$ cat config.mk
export PLATFORM = asap7
export DESIGN_NAME = arbitro_jogadores
export DESIGN_NICKNAME = d
export VERILOG_FILES = /design/src/rtl/arbitro_jogadores.sv
export SDC_FILE = /design/constraint.sdc
export NUM_CORES = 1
export LEC_CHECK = 0
export BUFFER_PORTS_ARGS = -buffer_cell BUFx2_ASAP7_75t_R
export CAP_MARGIN = 10
export CORE_ASPECT_RATIO = 0.5
export CORE_MARGIN = 1
export CORE_UTILIZATION = 50
export CORNER = BC
export DETAILED_ROUTE_END_ITERATION = 6
export HOLD_SLACK_MARGIN = 2.0
export PLACE_DENSITY_LB_ADDON = 0.2
export SETUP_SLACK_MARGIN = 50.0
export SLEW_MARGIN = 20
export SYNTH_ARGS = -nofsm -noshare
export SYNTH_HDL_FRONTEND = slang
export SYNTH_SLANG_ARGS = --single-unit
$ cat constraint.sdc
# times in ps, capacitances in fF
create_clock -name clock -period 340 [get_ports clock]
set_input_delay 51 -clock clock [delete_from_list [all_inputs] [get_ports clock]]
set_output_delay 51 -clock clock [all_outputs]
set_load 0.5 [all_outputs]
$ cat src/rtl/arbitro_jogadores.sv
// arbitro_jogadores: buzzer arbiter and turn scheduler with answer timer, lockout and per-player saturating scores
module arbitro_jogadores #(
  parameter int NUM_JOG = 4,
  parameter int ID_W = 2,
  parameter int PLACAR_W = 4,
  parameter int TEMPO_RESPOSTA = 5000,
  parameter int TIMER_W = 13
) (
  input  logic                         clock,
  input  logic                         reset,
  input  logic                         inicia_rodada,
  input  logic                         cancela,
  input  logic                         zera_placar,
  input  logic [NUM_JOG-1:0]           botoes,
  input  logic                         resposta_pronta,
  input  logic                         resposta_certa,
  output logic [NUM_JOG-1:0]           concede,
  output logic [ID_W-1:0]              jogador_id,
  output logic                         ativo,
  output logic [NUM_JOG-1:0]           bloqueados,
  output logic                         rodada_fim,
  output logic                         houve_vencedor,
  output logic [NUM_JOG*PLACAR_W-1:0]  placares,
  output logic [3:0]                   db_estado
);
  typedef enum logic [2:0] {
    OCIOSO    = 3'd0,
    ARMADO    = 3'd1,
    CONCEDIDO = 3'd2,
    VERIFICA  = 3'd3,
    FIM       = 3'd4
  } estado_t;
  estado_t estado;
  logic [NUM_JOG-1:0] botoes_ant, cand;
  logic [ID_W-1:0] ptr, venc, idx;
  logic achou, acerto;
  logic [TIMER_W-1:0] timer;
  logic [PLACAR_W-1:0] placar [NUM_JOG];
  assign cand = botoes & ~botoes_ant & ~bloqueados;
  assign acerto = (estado == CONCEDIDO) && !cancela && resposta_pronta && resposta_certa;
  always_comb db_estado = (estado inside {OCIOSO, ARMADO, CONCEDIDO, VERIFICA, FIM}) ? {1'b0, estado} : 4'hB;
  // round-robin: descending scan so the candidate closest to ptr is the last one written
  always_comb begin
    achou = 1'b0;
    venc = '0;
    idx = '0;
    for (int k = NUM_JOG-1; k >= 0; k--) begin
      idx = ID_W'((int'(ptr) + k) % NUM_JOG);
      if (cand[idx]) begin
        achou = 1'b1;
        venc = idx;
      end
    end
  end
  always_ff @(posedge clock or posedge reset) begin
    if (reset) begin
      estado <= OCIOSO;
      botoes_ant <= '0;
      ptr <= '0;
      timer <= '0;
      concede <= '0;
      jogador_id <= '0;
      ativo <= 1'b0;
      bloqueados <= '0;
      rodada_fim <= 1'b0;
      houve_vencedor <= 1'b0;
    end else begin
      botoes_ant <= botoes;
      concede <= '0;
      ativo <= 1'b0;
      rodada_fim <= 1'b0;
      if (cancela && estado != OCIOSO) estado <= OCIOSO;
      else case (estado)
        OCIOSO: if (inicia_rodada) begin
          estado <= ARMADO;
          bloqueados <= '0;
          houve_vencedor <= 1'b0;
        end
        ARMADO: if (achou) begin
          estado <= CONCEDIDO;
          jogador_id <= venc;
          timer <= '0;
          ptr <= ID_W'((int'(venc) + 1) % NUM_JOG);
          concede <= NUM_JOG'(1) << venc;
          ativo <= 1'b1;
        end
        CONCEDIDO: if (resposta_pronta && resposta_certa) begin
          estado <= FIM;
          houve_vencedor <= 1'b1;
          rodada_fim <= 1'b1;
        end else if (resposta_pronta || timer == TIMER_W'(TEMPO_RESPOSTA-1)) begin
          bloqueados[jogador_id] <= 1'b1;
          estado <= VERIFICA;
        end else begin
          timer <= timer + 1'b1;
          concede <= concede;
          ativo <= 1'b1;
        end
        VERIFICA: if (&bloqueados) begin
          estado <= FIM;
          houve_vencedor <= 1'b0;
          rodada_fim <= 1'b1;
        end else estado <= ARMADO;
        FIM: estado <= OCIOSO;
        default: estado <= OCIOSO;
      endcase
    end
  end
  always_ff @(posedge clock or posedge reset) begin
    if (reset) for (int i = 0; i < NUM_JOG; i++) placar[i] <= '0;
    else if (zera_placar) for (int i = 0; i < NUM_JOG; i++) placar[i] <= '0;
    else if (acerto && placar[jogador_id] != '1) placar[jogador_id] <= placar[jogador_id] + 1'b1;
  end
  for (genvar g = 0; g < NUM_JOG; g++) begin : g_placar
    assign placares[g*PLACAR_W +: PLACAR_W] = placar[g];
  end
endmodule

* After elaboration in Yosys (flattened, before gate mapping)
Index checks and enable logic that the tools add are counted.
** Cells by class
- Reductions and logical operators :: 23
- Add/sub/neg operators :: 6
- Equal/unequal tests :: 16
- Mux-type cells :: 60
- Shift-type cells :: 1
- Order comparisons :: 8
- Bitwise operators :: 7
** Operator list (number)
- 4-bit 2-to-1 mux :: 11
- 13-bit 2-to-1 mux :: 3
- 16-bit 2-to-1 mux :: 2
- 13-bit case mux with 2 select lines :: 1
- 1-bit 2-to-1 mux :: 19
- 3-bit 2-to-1 mux :: 6
- 16-bit bitwise mux :: 1
- 4-bit case mux with 2 select lines :: 2
- 2-bit by 3-bit < comparator with 1-bit output, second input constant :: 5
- 5-bit AND reduction :: 3
- 13-bit by 1-bit adder with 13-bit output, second input constant :: 1
- 13-bit equality test, second input constant :: 1
- 3-bit case mux with 4 select lines :: 1
- 4-bit AND :: 2
- 1-bit binary-select mux with 2-bit select :: 4
- 4-bit binary-select mux with 2-bit select :: 1
- 4-bit demux with 2-bit select :: 1
- 1-bit logical AND :: 8
- 2-bit 2-to-1 mux :: 4
- 2-bit != test, second input constant :: 4
- 4-bit NOT :: 2
- 3-bit by 2-bit equality test with 1-bit output, second input constant :: 2
- 2-bit by 1-bit != test with 1-bit output, second input constant :: 3
- 3-bit by 2-bit != test with 1-bit output, second input constant :: 2
- 25 further kinds :: 32
** Storage, ports and cells
- Logic and storage cells :: 135
- Output and inout port bits :: 33
- Flip-flop bits (word level) :: 51
- Input port bits :: 11

* Depth between registers and ports, before layout
Gate-level depths: netlist of run 1.
- Depth after elaboration :: 13
- Gate-level depth with buffers :: 9
- Gate-level depth less buffers :: 6

* Worst setup path before layout of run 1
Ideal clock, no wire load.
- Path type :: flip-flop to flip-flop
- Start point :: register bloqueados[3]
- End point :: register timer[9]
- Data required time :: 325.2 ps
- Slack :: 126.4 ps
- Arrival :: 198.8 ps
- Setup time :: 14.8 ps
- Buffers on the path :: 1
- Cell stages (with the launch flop) :: 8
- Cell sequence :: DFFASRHQNx1 > AO33x2 > OR3x2 > NAND2x2 > OA21x2 > BUFx6f > OR3x1 > AND3x2
** On the way
- Cells in the longest elaborated chain, start to end :: 10
- Elaborated cells on any way between the ends :: 16
** Ends and longest elaborated chain
- from (decl) :: RTL line 20 : output logic [NUM_JOG-1:0] bloqueados,
- from (signal assigned) :: RTL line 64 : bloqueados <= '0;
- from (signal assigned) :: RTL line 76 : bloqueados <= '0;
- from (signal, indexed assignment) :: RTL line 92 : bloqueados[jogador_id] <= 1'b1;
- 4-bit NOT * :: RTL line 39 : assign cand = botoes & ~botoes_ant & ~bloqueados;
- 4-bit AND * :: RTL line 39
- 1-bit binary-select mux with 2-bit select :: RTL line 49 : if (cand[idx]) begin
- 1-bit 2-to-1 mux (implied by the code) :: RTL line 49
- 1-bit 2-to-1 mux (3 in series) :: RTL line 49
- 1-bit 2-to-1 mux * :: RTL line 49
- 2-bit != test (no source line) *
- 5-bit AND reduction (no source line) *
- to (signal assigned) :: RTL line 95 : timer <= timer + 1'b1;
- to (decl) :: RTL line 37 : logic [TIMER_W-1:0] timer;
Mark *: on every way between the ends. The rest lies on a longest branch, timed or not. The select of a mux whose other input is x is not followed.
A chain may end at the register's enable or synchronous reset.

* Worst setup path after layout of run 1
- Start point :: register jogador_id[0]
- End point :: register placar (netlist bit placares[4])
** On the way
- Cells in the longest elaborated chain, start to end :: 8
- Elaborated cells on any way between the ends :: 16
** Ends and longest elaborated chain
- from (decl) :: RTL line 18 : output logic [ID_W-1:0] jogador_id,
- from (signal assigned) :: RTL line 81 : jogador_id <= venc;
- 2-bit NOT with 3-bit output (implied by the code) * :: RTL line 112 : else if (acerto && placar[jogador_id] != '1) placar[jogador_id] <= placar[jogador_id] + 1'b1;
- 4-bit binary-select mux with 2-bit select (tied with other cells) :: RTL line 112
- 4-bit 2-to-1 mux (implied by the code) or 1-bit logical AND (tied branches) :: RTL line 112
- 4-bit 2-to-1 mux (implied by the code) :: RTL line 112
- 4-bit by 1-bit adder with 4-bit output or 4-bit demux with 2-bit select (tied branches) :: RTL line 112
- 16-bit bitwise mux :: RTL line 112
- 16-bit 2-to-1 mux :: RTL line 112
- 16-bit 2-to-1 mux :: RTL line 111 : else if (zera_placar) for (int i = 0; i < NUM_JOG; i++) placar[i] <= '0;
- to (decl) :: RTL line 38 : logic [PLACAR_W-1:0] placar [NUM_JOG];
Marks and branches as above.

==> results.py, run 1 <==
metrics = {
    "run_status": {
        "status": "finished clean",
    },
    "min_path": {
        "min_path_type": "primary input to flop",
    },
    "pwr": {
        "p_sw_mw": 0.277,
        "switching_share_pct": 40.0,
        "p_clk_share_pct": 24.3,
        "p_int_mw": 0.416,
        "ir_drop_v": 0.00548,
        "power.share.combinational_pct": 39.3,
        "p_total_mw": 0.693,
        "leakage_nw": 24.0,
        "seq_power_share_pct": 36.4,
        "cellPowerDensity_nw_per_um2": 14100,
    },
    "setup_path": {
        "critPathKind": "flop to flop",
        "endpoint_kind": "flop",
        "cp.required_ps": 372,
        "critPathSlowestCell": "DFFASRHQNx1",
        "max_stage_delay_ps": 75,
        "worst_path_most_repeated_cell": "OA211x2",
        "crit_path_start_kind": "flop",
        "critical_path.top_delay_family": "compound AO/OA/AOI/OAI gates",
        "path_cells": "INVx1, OA211x2, OA222x2, AO21x1, NAND2x1, OA211x2",
        "cp.arrival_ps": 291,
        "crit_fanout": 13,
        "critPathBufInv": 1,
    },
    "sta": {
        "relSlewSlack_pct": 53.8,
        "rsz0062_at_grt": "false",
        "worst_pin_slew_ps": 148,
        "period_share_pct": 76.2,
        "finalHoldViolations": 0,
        "tns_ps": 0,
        "slew_viol_final": 0,
        "setup_viol": 0,
        "min_period_ps": 259,
        "fin_skew_ps": 3.60,
        "max_clock_freq_ghz": 3.86,
    },
    "finish": {
        "multi_input_area_um2": 19.9,
        "num-fill-cells": 444,
        "diodes": 0,
        "drive_above_1_share_pct": 31.9,
        "register_area_um2": 19.3,
        "fin_nets": 396,
        "area_growth_pct": 14.9,
    },
    "clocking": {
        "cts_root_buffer": "BUFx4",
        "cts-resized-gates": 0,
        "htreeDepth": 2,
        "cts_setup_buffers": 0,
        "postCtsHoldBufs": 0,
        "cts_sinks": 51,
        "worstSkewPairLatency_ps": 45,
        "cts_buffer_depth": 2,
        "path_clk_slew_ps": 22,
        "cts_tree": "built",
        "numCtsBuffers": 5,
    },
    "floorplan": {
        "fp-row-count": 23,
        "die_h_um": 8.55,
        "boundaryPins": 44,
        "die_w_um": 15.1,
        "coreArea_um2": 81.2,
        "initial_core_util_pct": 52.8,
        "die_area_um2": 129,
    },
    "detailed_routing": {
        "via_per_inst": 7.10,
        "antenna_left": 0,
        "wl_m3_um": 397,
        "drtPass1Iterations": 3,
        "drtIter0Drc": 65,
        "finalWirelength_um": 840,
        "wl_per_cell_um": 1.94,
        "route.m4.wl_um": 76,
        "wl_m2_um": 332,
        "drc": 0,
        "via_count": 3066,
    },
    "global_route": {
        "grt_pass1_vias": 2783,
        "grt_max_degree": 30,
        "grt_pass1_wl_um": 1350,
        "grt.total_usage_pct": 8.26,
        "gr-total-overflow": 0,
    },
    "logic_synthesis": {
        "synth-seq-cells": 51,
        "synth.most_common_cell": "DFFASRHQNx1",
        "async_flop_share_pct": 100,
        "syn-mean-instance-area_um2": 0.144,
        "synth_area_leaders": "DFFASRHQNx1 (45%), NAND2x1 (6.3%), OA211x2 (5.7%)",
        "syn-cell-area_um2": 42.9,
        "synth_top_area_share_pct": 45.1,
        "syn_inst": 298,
        "yosys_warnings": 1,
        "ys_types": 38,
        "seq_area_frac_synth_pct": 45.1,
        "synth_flop_cell": "DFFASRHQNx1",
        "synth_top_area_cell": "DFFASRHQNx1",
        "synth_commonest_cells": "DFFASRHQNx1 (51), INVx1 (40), NAND2x1 (31)",
    },
    "placement": {
        "port_buffers": 43,
        "globalplace.congestion": 0.605,
        "dpl.hpwl_um": 628,
    },
    "job": {
        "maxCapViolCount": 0,
    },
}
[state kept, by name, indices dropped and copies added, names as in the netlist]
name            cells
jogador_id          2
placares           16
ptr                 2
rodada_fim          1
bloqueados          4
botoes_ant          4
estado              3
houve_vencedor      1
ativo               1
concede             4
timer              13
[power by group through the flow]
stage	clock network, mW	logic (mW)	registers, mW
after floorplan	0	0.260	0.230
after global placement	0	0.266	0.254
after detailed placement	0	0.271	0.256
after CTS	0.171	0.272	0.251
after global routing	0.178	0.284	0.255
final	0.169	0.273	0.252
[cells by family after synthesis]
group           after synthesis  synth area share [%]
simple gates                101                  22.6
compound gates               80                  20.8
buf+inv                      57                  8.40
flops                        51                  45.1
xor+xnor                      8                  3.03
other cells                   1                 0.102
[path summary, 6_finish.rpt]
| kind | slack, ps | cells past startpoint | end | startpoint |
|---|---|---|---|---|
| worst min-delay path | 5 | 1 | botoes_ant[1] | botoes[1] |
| worst min register to register | 39 | 1 | concede[2] | concede[2] |
| max in group asynchronous | 230 | 3 | placares[1] | reset |
| min in group asynchronous | 40 | 2 | timer[7] | reset |
| worst max register to register | 81 | 6 | placares[4] | jogador_id[0] |
| worst max-delay path | 81 | 6 | placares[4] | jogador_id[0] |
[through the flow]
stage	util (%)	cell area (um2)	hold WS, ps	std cells	setup slack, ps
after floorplan	-	45.1	37.3	348	126
after global placement	59.2	48.1	38.6	424	93.0
after detailed placement	59.2	48.1	38.7	424	88.0
after CTS	60.7	49.3	3.96	432	85.5
after global routing	60.7	49.3	2.11	432	75.4
final	60.7	49.3	5.12	432	80.9
[routing by layer]
layer | vias up | global-route usage [%] | share of wire (%)
M4 | 37 | 2.63 | 9.0
M5 | 0 | 2.73 | 3.9
M2 | 1694 | 19.3 | 40
M3 | 185 | 15.8 | 47
M1 | 1150 | - | -
M7 | - | 0 | 0
M6 | 0 | 0 | 0
[layout by cell type, fill, tap and decap left out, types with 4 or more instances in the layout]
cell type / count
TIEHIx1: 51
AO21x1: 16
XOR2x2: 7
OAI22x1: 4
BUFx2: 43
OA211x2: 21
OR3x1: 11
AOI21x1: 8
DFFASRHQNx1: 51
AND3x1: 10
OR4x1: 10
OA21x2: 13
NOR2x1: 4
OR5x1: 5
AND2x2: 9
BUFx4: 5
OAI21x1: 13
OR2x2: 5
INVx1: 40
NAND2x1: 31
[final cells by class]
cell class	count	share of cell area, %
multi-input cells	189	40.4
flip-flops and latches	51	39.2
repair buffers	44	6.66
tie cells	51	4.53
inverters	43	4.00
well taps	46	2.72
clock buffers	8	2.46
No activity file was read; power rests on OpenSTA's default activity.
==> run 2: changes to the inputs <==
==> constraint.sdc (replaced) <==
# times in ps, capacitances in fF
create_clock -name clock -period 210 [get_ports clock]
set_input_delay 31.5 -clock clock [delete_from_list [all_inputs] [get_ports clock]]
set_output_delay 31.5 -clock clock [all_outputs]
set_load 0.5 [all_outputs]
==> results.py, run 2 (synthesis results as in run 1) <==
metrics = {
    "sta": {
        "period_share_pct": 101,
        "finalHoldViolations": 0,
        "worst_pin_slew_ps": 117,
        "relSlewSlack_pct": 63.4,
        "tns_ps": -19.2,
        "hold_slack_ps": 9.86,
        "slew_viol_final": 0,
        "fin_skew_ps": 3.10,
        "min_period_ps": 213,
        "setup_viol": 13,
        "rsz0062_at_grt": "true",
        "max_clock_freq_ghz": 4.70,
        "layout_setup_ws_ps": -2.58,
    },
    "detailed_routing": {
        "wl_per_cell_um": 1.84,
        "drtIter0Drc": 118,
        "antenna_left": 0,
        "via_count": 3468,
        "via_per_inst": 6.85,
        "drc": 0,
        "finalWirelength_um": 930,
        "drtPass1Iterations": 4,
    },
    "floorplan": {
        "boundaryPins": 44,
        "die_w_um": 15.1,
        "fp-row-count": 23,
        "die_h_um": 8.55,
        "coreArea_um2": 81.2,
        "die_area_um2": 129,
        "initial_core_util_pct": 52.8,
    },
    "setup_path": {
        "cp.required_ps": 241,
        "endpoint_kind": "flop",
        "cp.arrival_ps": 244,
        "crit_path_start_kind": "flop",
        "crit_fanout": 15,
        "critPathKind": "flop to flop",
    },
    "run_status": {
        "violations": "setup timing",
        "status": "finished, violations left",
    },
    "job": {
        "maxCapViolCount": 0,
    },
    "clocking": {
        "cts_sinks": 51,
        "worstSkewPairLatency_ps": 44,
        "cts_tree": "built",
        "cts_root_buffer": "BUFx4",
        "htreeDepth": 2,
        "cts_buffer_depth": 2,
        "path_clk_slew_ps": 20,
        "numCtsBuffers": 5,
    },
    "min_path": {
        "min_path_type": "primary input to flop",
    },
    "placement": {
        "port_buffers": 43,
        "place_ws_ps": -6.29,
        "post-place-cells": 456,
        "globalplace.congestion": 0.594,
        "dpl.hpwl_um": 659,
    },
    "finish": {
        "diodes": 0,
        "mostFrequentLayoutCell": "BUFx3",
        "instances_no_fill": 506,
        "final_cell_mix": "BUFx3 (65), DFFASRHQNx1 (51), TIEHIx1 (51), BUFx2 (43), NAND2x1 (30)",
        "drive_above_1_share_pct": 47.6,
        "area_growth_pct": 33.5,
        "largest_register_ffs": 16,
        "fin_nets": 472,
    },
    "global_route": {
        "grt_pass1_vias": 3156,
        "gr-total-overflow": 0,
        "grt_pass1_wl_um": 1490,
        "grt_max_degree": 52,
        "grt.total_usage_pct": 9.03,
    },
    "pwr": {
        "leakage_nw": 35.5,
        "ir_drop_v": 0.00845,
        "cellPowerDensity_nw_per_um2": 21600,
    },
}
[run 2: worst max-delay path, cell delays in order (launching register included)]
cell         delay (ps)
DFFASRHQNx1          47
BUFx6f               21
NAND2x1               7
OA211x2              29
OA222x2              32
AO21x2               30
NAND2x1              11
OA211x2              20
[run 2: metrics by stage]
step | power [mW] | utilization [%] | cell area (um2)
after global placement | 0.924 | 63.0 | 51.1
final | 1.23 | 70.5 | 57.2
after CTS | 1.18 | 68.0 | 55.2
after global routing | 1.27 | 70.5 | 57.2
after floorplan | 0.805 | - | 45.5
after detailed placement | 0.935 | 63.0 | 51.1
[run 2: power breakdown]
group / internal (mW) / leakage [nW] / switching [mW] / total (mW)
Combinational: 0.366 / 29.8 / 0.341 / 0.707
Sequential: 0.314 / 5.28 / 0.0407 / 0.355
Clock: 0.0638 / 0.424 / 0.109 / 0.173
Total: 0.744 / 35.5 / 0.491 / 1.23
[run 2: cell type report]
class	count	area, um2
fillers	390	23.9
multi-input cells	189	20.8
flip-flops and latches	51	19.3
repair buffers	120	10.7
tie cells	51	2.23
inverters	43	2.19
well taps	46	1.34
clock buffers	6	0.583
[run 2: timing repair]
item / CTS / global route
resized for setup: 23 / 31
setup endpoints to repair: 51 / 58
gates cloned: 1 / 0
pin swaps: 25 / 20
hold endpoints to repair: 4 / 0
setup buffers: 23 / 12
hold buffers: 8 / 0
[run 2: final timing paths]
check | start | end | slack (ps) | depth (start not counted)
min reg2reg | concede[0] | concede[0] | 38 | 1
max | jogador_id[1] | placares[14] | -3 | 7
max reg2reg | jogador_id[1] | placares[14] | -3 | 7
max in group asynchronous | reset | timer[2] | 162 | 3
min in group asynchronous | reset | placares[3] | 19 | 3
min | zera_placar | placares[7] | 10 | 3
[run 2: per-layer routing]
metal	part of all wire (%)	GRT usage [%]	wire (um)	vias to the layer above
M4	8.6	2.66	80	37
M3	52	19.2	480	205
M5	3.4	2.56	32	0
M7	0	0	0	-
M1	-	-	-	1300
M2	36	19.6	335	1926
M6	0	0	0	0
==> run 3: changes to the inputs <==
--- a/config.mk
+++ b/config.mk
@@ -5,12 +5,14 @@
 export SDC_FILE = /design/constraint.sdc
 export NUM_CORES = 1
 export LEC_CHECK = 0
+export ABC_AREA = 1
 export BUFFER_PORTS_ARGS = -buffer_cell BUFx2_ASAP7_75t_R
 export CAP_MARGIN = 10
 export CORE_ASPECT_RATIO = 0.5
 export CORE_MARGIN = 1
 export CORE_UTILIZATION = 50
 export CORNER = BC
+export CTS_CLUSTER_DIAMETER = 20
 export DETAILED_ROUTE_END_ITERATION = 6
 export HOLD_SLACK_MARGIN = 2.0
 export PLACE_DENSITY_LB_ADDON = 0.2
==> results.py, run 3 <==
metrics = {
    "run_status": {
        "violations": "setup timing",
        "status": "finished, violations left",
    },
    "global_route": {
        "grt.total_usage_pct": 8.81,
        "grt_max_degree": 21,
        "gr-total-overflow": 0,
        "grt_pass1_wl_um": 1650,
        "grt_pass1_vias": 3551,
    },
    "logic_synthesis": {
        "ys_types": 34,
        "seq_area_frac_synth_pct": 38.8,
        "synth_top_area_cell": "DFFASRHQNx1",
        "syn-cell-area_um2": 49.8,
        "synth_xor_area_share_pct": 2.90,
        "synth_comb_area_leader": "simple AND/OR/NAND/NOR gates",
        "synth.most_common_cell": "INVx1",
        "synth_fa_ha_area_share_pct": 0,
        "syn-mean-instance-area_um2": 0.132,
        "synth_top_area_share_pct": 38.8,
        "syn_inst": 377,
        "synth_flop_cell": "DFFASRHQNx1",
        "async_flop_share_pct": 100,
        "synthSimpleGateAreaFrac_pct": 27.6,
        "synth-seq-cells": 51,
        "synth_compound_area_share_pct": 22.6,
        "synth_commonest_cells": "INVx1 (64), NAND2x1 (54), DFFASRHQNx1 (51)",
        "yosys_warnings": 1,
        "synth_area_leaders": "DFFASRHQNx1 (39%), NAND2x1 (9.5%), OAI21x1 (9.4%)",
    },
    "clocking": {
        "htreeDepth": 2,
        "path_clk_slew_ps": 22,
        "cts_sinks": 51,
        "cts_root_buffer": "BUFx4",
        "cts_buffer_depth": 2,
        "numCtsBuffers": 5,
        "cts_tree": "built",
        "worstSkewPairLatency_ps": 44,
    },
    "detailed_routing": {
        "drtIter0Drc": 61,
        "route.m4.wl_um": 86,
        "finalWirelength_um": 987,
        "wl_m3_um": 482,
        "via_count": 3799,
        "via_per_inst": 6.10,
        "wl_per_cell_um": 1.58,
        "antenna_left": 0,
        "drc": 0,
        "wl_m2_um": 402,
        "drtPass1Iterations": 2,
    },
    "sta": {
        "worst_pin_slew_ps": 107,
        "rsz0062_at_grt": "true",
        "period_share_pct": 102,
        "slew_viol_final": 0,
        "fin_skew_ps": 3.44,
        "setup_viol": 27,
        "relSlewSlack_pct": 66.5,
        "min_period_ps": 215,
        "layout_setup_ws_ps": -4.80,
        "finalHoldViolations": 0,
        "max_clock_freq_ghz": 4.66,
        "tns_ps": -93.2,
    },
    "finish": {
        "area_growth_pct": 36.3,
        "diodes": 0,
        "drive_above_1_share_pct": 40.3,
        "final_cell_mix": "BUFx3 (80), DFFASRHQNx1 (51), TIEHIx1 (51), INVx1 (50), NAND2x1 (49)",
        "finish.instance_area_um2": 67.9,
        "largest_register_ffs": 16,
        "fin_nets": 584,
        "instances_no_fill": 623,
        "mostFrequentLayoutCell": "BUFx3",
    },
    "pwr": {
        "cellPowerDensity_nw_per_um2": 29600,
        "leakage_nw": 40.0,
        "ir_drop_v": 0.00960,
        "p_total_mw": 2.01,
    },
    "setup_path": {
        "crit_path_start_kind": "flop",
        "max_stage_delay_ps": 45,
        "critical_path.top_delay_family": "simple AND/OR/NAND/NOR gates",
        "crit_fanout": 7,
        "critPathBufInv": 4,
        "path_cells": "BUFx6f, INVx6, OAI21x1, NAND2x1, NAND2x1, NOR2x1, INVx2, NAND2x2, NAND2x2, BUFx6f, NOR2x1, AO21x1",
        "endpoint_kind": "flop",
        "cp.required_ps": 242,
        "critPathKind": "flop to flop",
        "cp.arrival_ps": 246,
        "critPathSlowestCell": "DFFASRHQNx1",
    },
    "floorplan": {
        "fp-row-count": 25,
        "die_h_um": 9.06,
        "initial_core_util_pct": 52.6,
        "die_w_um": 16.1,
        "coreArea_um2": 94.8,
        "die_area_um2": 146,
        "boundaryPins": 44,
    },
    "job": {
        "maxCapViolCount": 0,
    },
    "placement": {
        "dpl.hpwl_um": 758,
        "globalplace.congestion": 0.564,
        "port_buffers": 43,
        "post-place-cells": 571,
        "placed_cell_area_um2": 62.0,
        "place_ws_ps": -2.93,
    },
    "min_path": {
        "min_path_type": "primary input to async pin",
    },
}
run 3: cell count changes after synthesis, sizes merged, moves of 9 or more:
| cell | before | now |
|---|---|---|
| AO21 | 18 | 27 |
| OA211 | 21 | 1 |
| NOR2 | 4 | 44 |
| OAI21 | 13 | 40 |
| NAND2 | 32 | 63 |
| INV | 43 | 73 |
| BUF | 14 | 4 |
| OR3 | 13 | 1 |
| AOI21 | 8 | 20 |
| OR4 | 11 | 2 |
run 3: power by group:
group | internal, mW | total (mW) | switching, mW
sequential | 0.333 | 0.377 | 0.0433
clock | 0.0664 | 0.182 | 0.116
combinational | 0.693 | 1.45 | 0.760
total | 1.09 | 2.01 | 0.919
run 3: area by class of cell:
cell class / instances / area (um2)
repair buffers: 143 / 13.1
well taps: 50 / 1.46
inverters: 73 / 3.89
fillers: 496 / 26.9
multi-input cells: 248 / 27.2
clock buffers: 6 / 0.583
clock inverters: 1 / 0.0729
flip-flops and latches: 51 / 19.3
tie cells: 51 / 2.23
run 3: timing repair:
action,4_1_cts,5_1_grt
gates cloned,1,0
endpoints found under the hold margin,4,0
setup buffers,22,14
setup endpoints to repair,55,57
hold buffers,8,0
gates resized for setup,37,5
pin swaps,41,14
run 3: path summary, 6_finish.rpt:
kind / end / from / depth (start not counted) / slack (ps)
worst min register to register: placares[14] / placares[14] / 1 / 38
min in group clock: botoes_ant[0] / botoes[0] / 3 / 10
worst min-delay path: placares[0] / reset / 2 / 9
worst max-delay path: timer[6] / ptr[0] / 12 / -5
worst max register to register: timer[6] / ptr[0] / 12 / -5
max in group asynchronous: timer[10] / reset / 3 / 141
run 3: metrics by stage:
| stage | utilization [%] | hold slack (ps) |
|---|---|---|
| 5_1_grt | 71.6 | 9.33 |
| 3_5_place_dp | 65.4 | 34.0 |
| 2_1_floorplan | - | 21.5 |
| 4_1_cts | 70.1 | 9.27 |
| 6_report | 71.6 | 9.27 |
| 3_3_place_gp | 65.4 | 33.9 |
run 3: per-layer routing:
metal | GRT usage, % | part of all wire, %
M7 | 0 | 0
M6 | 0 | 0
M5 | 1.47 | 1.5
M4 | 2.51 | 8.7
M3 | 17.7 | 49
M2 | 21.0 | 41
run 3: cell families after synthesis:
logic type                count (synthesis)
and+or+nand+nor                         137
AOI/OAI and AO/OA                       102
xor gates and xnor gates                  9
other                                     1
buffers and inverters                    77
DFF                                      51
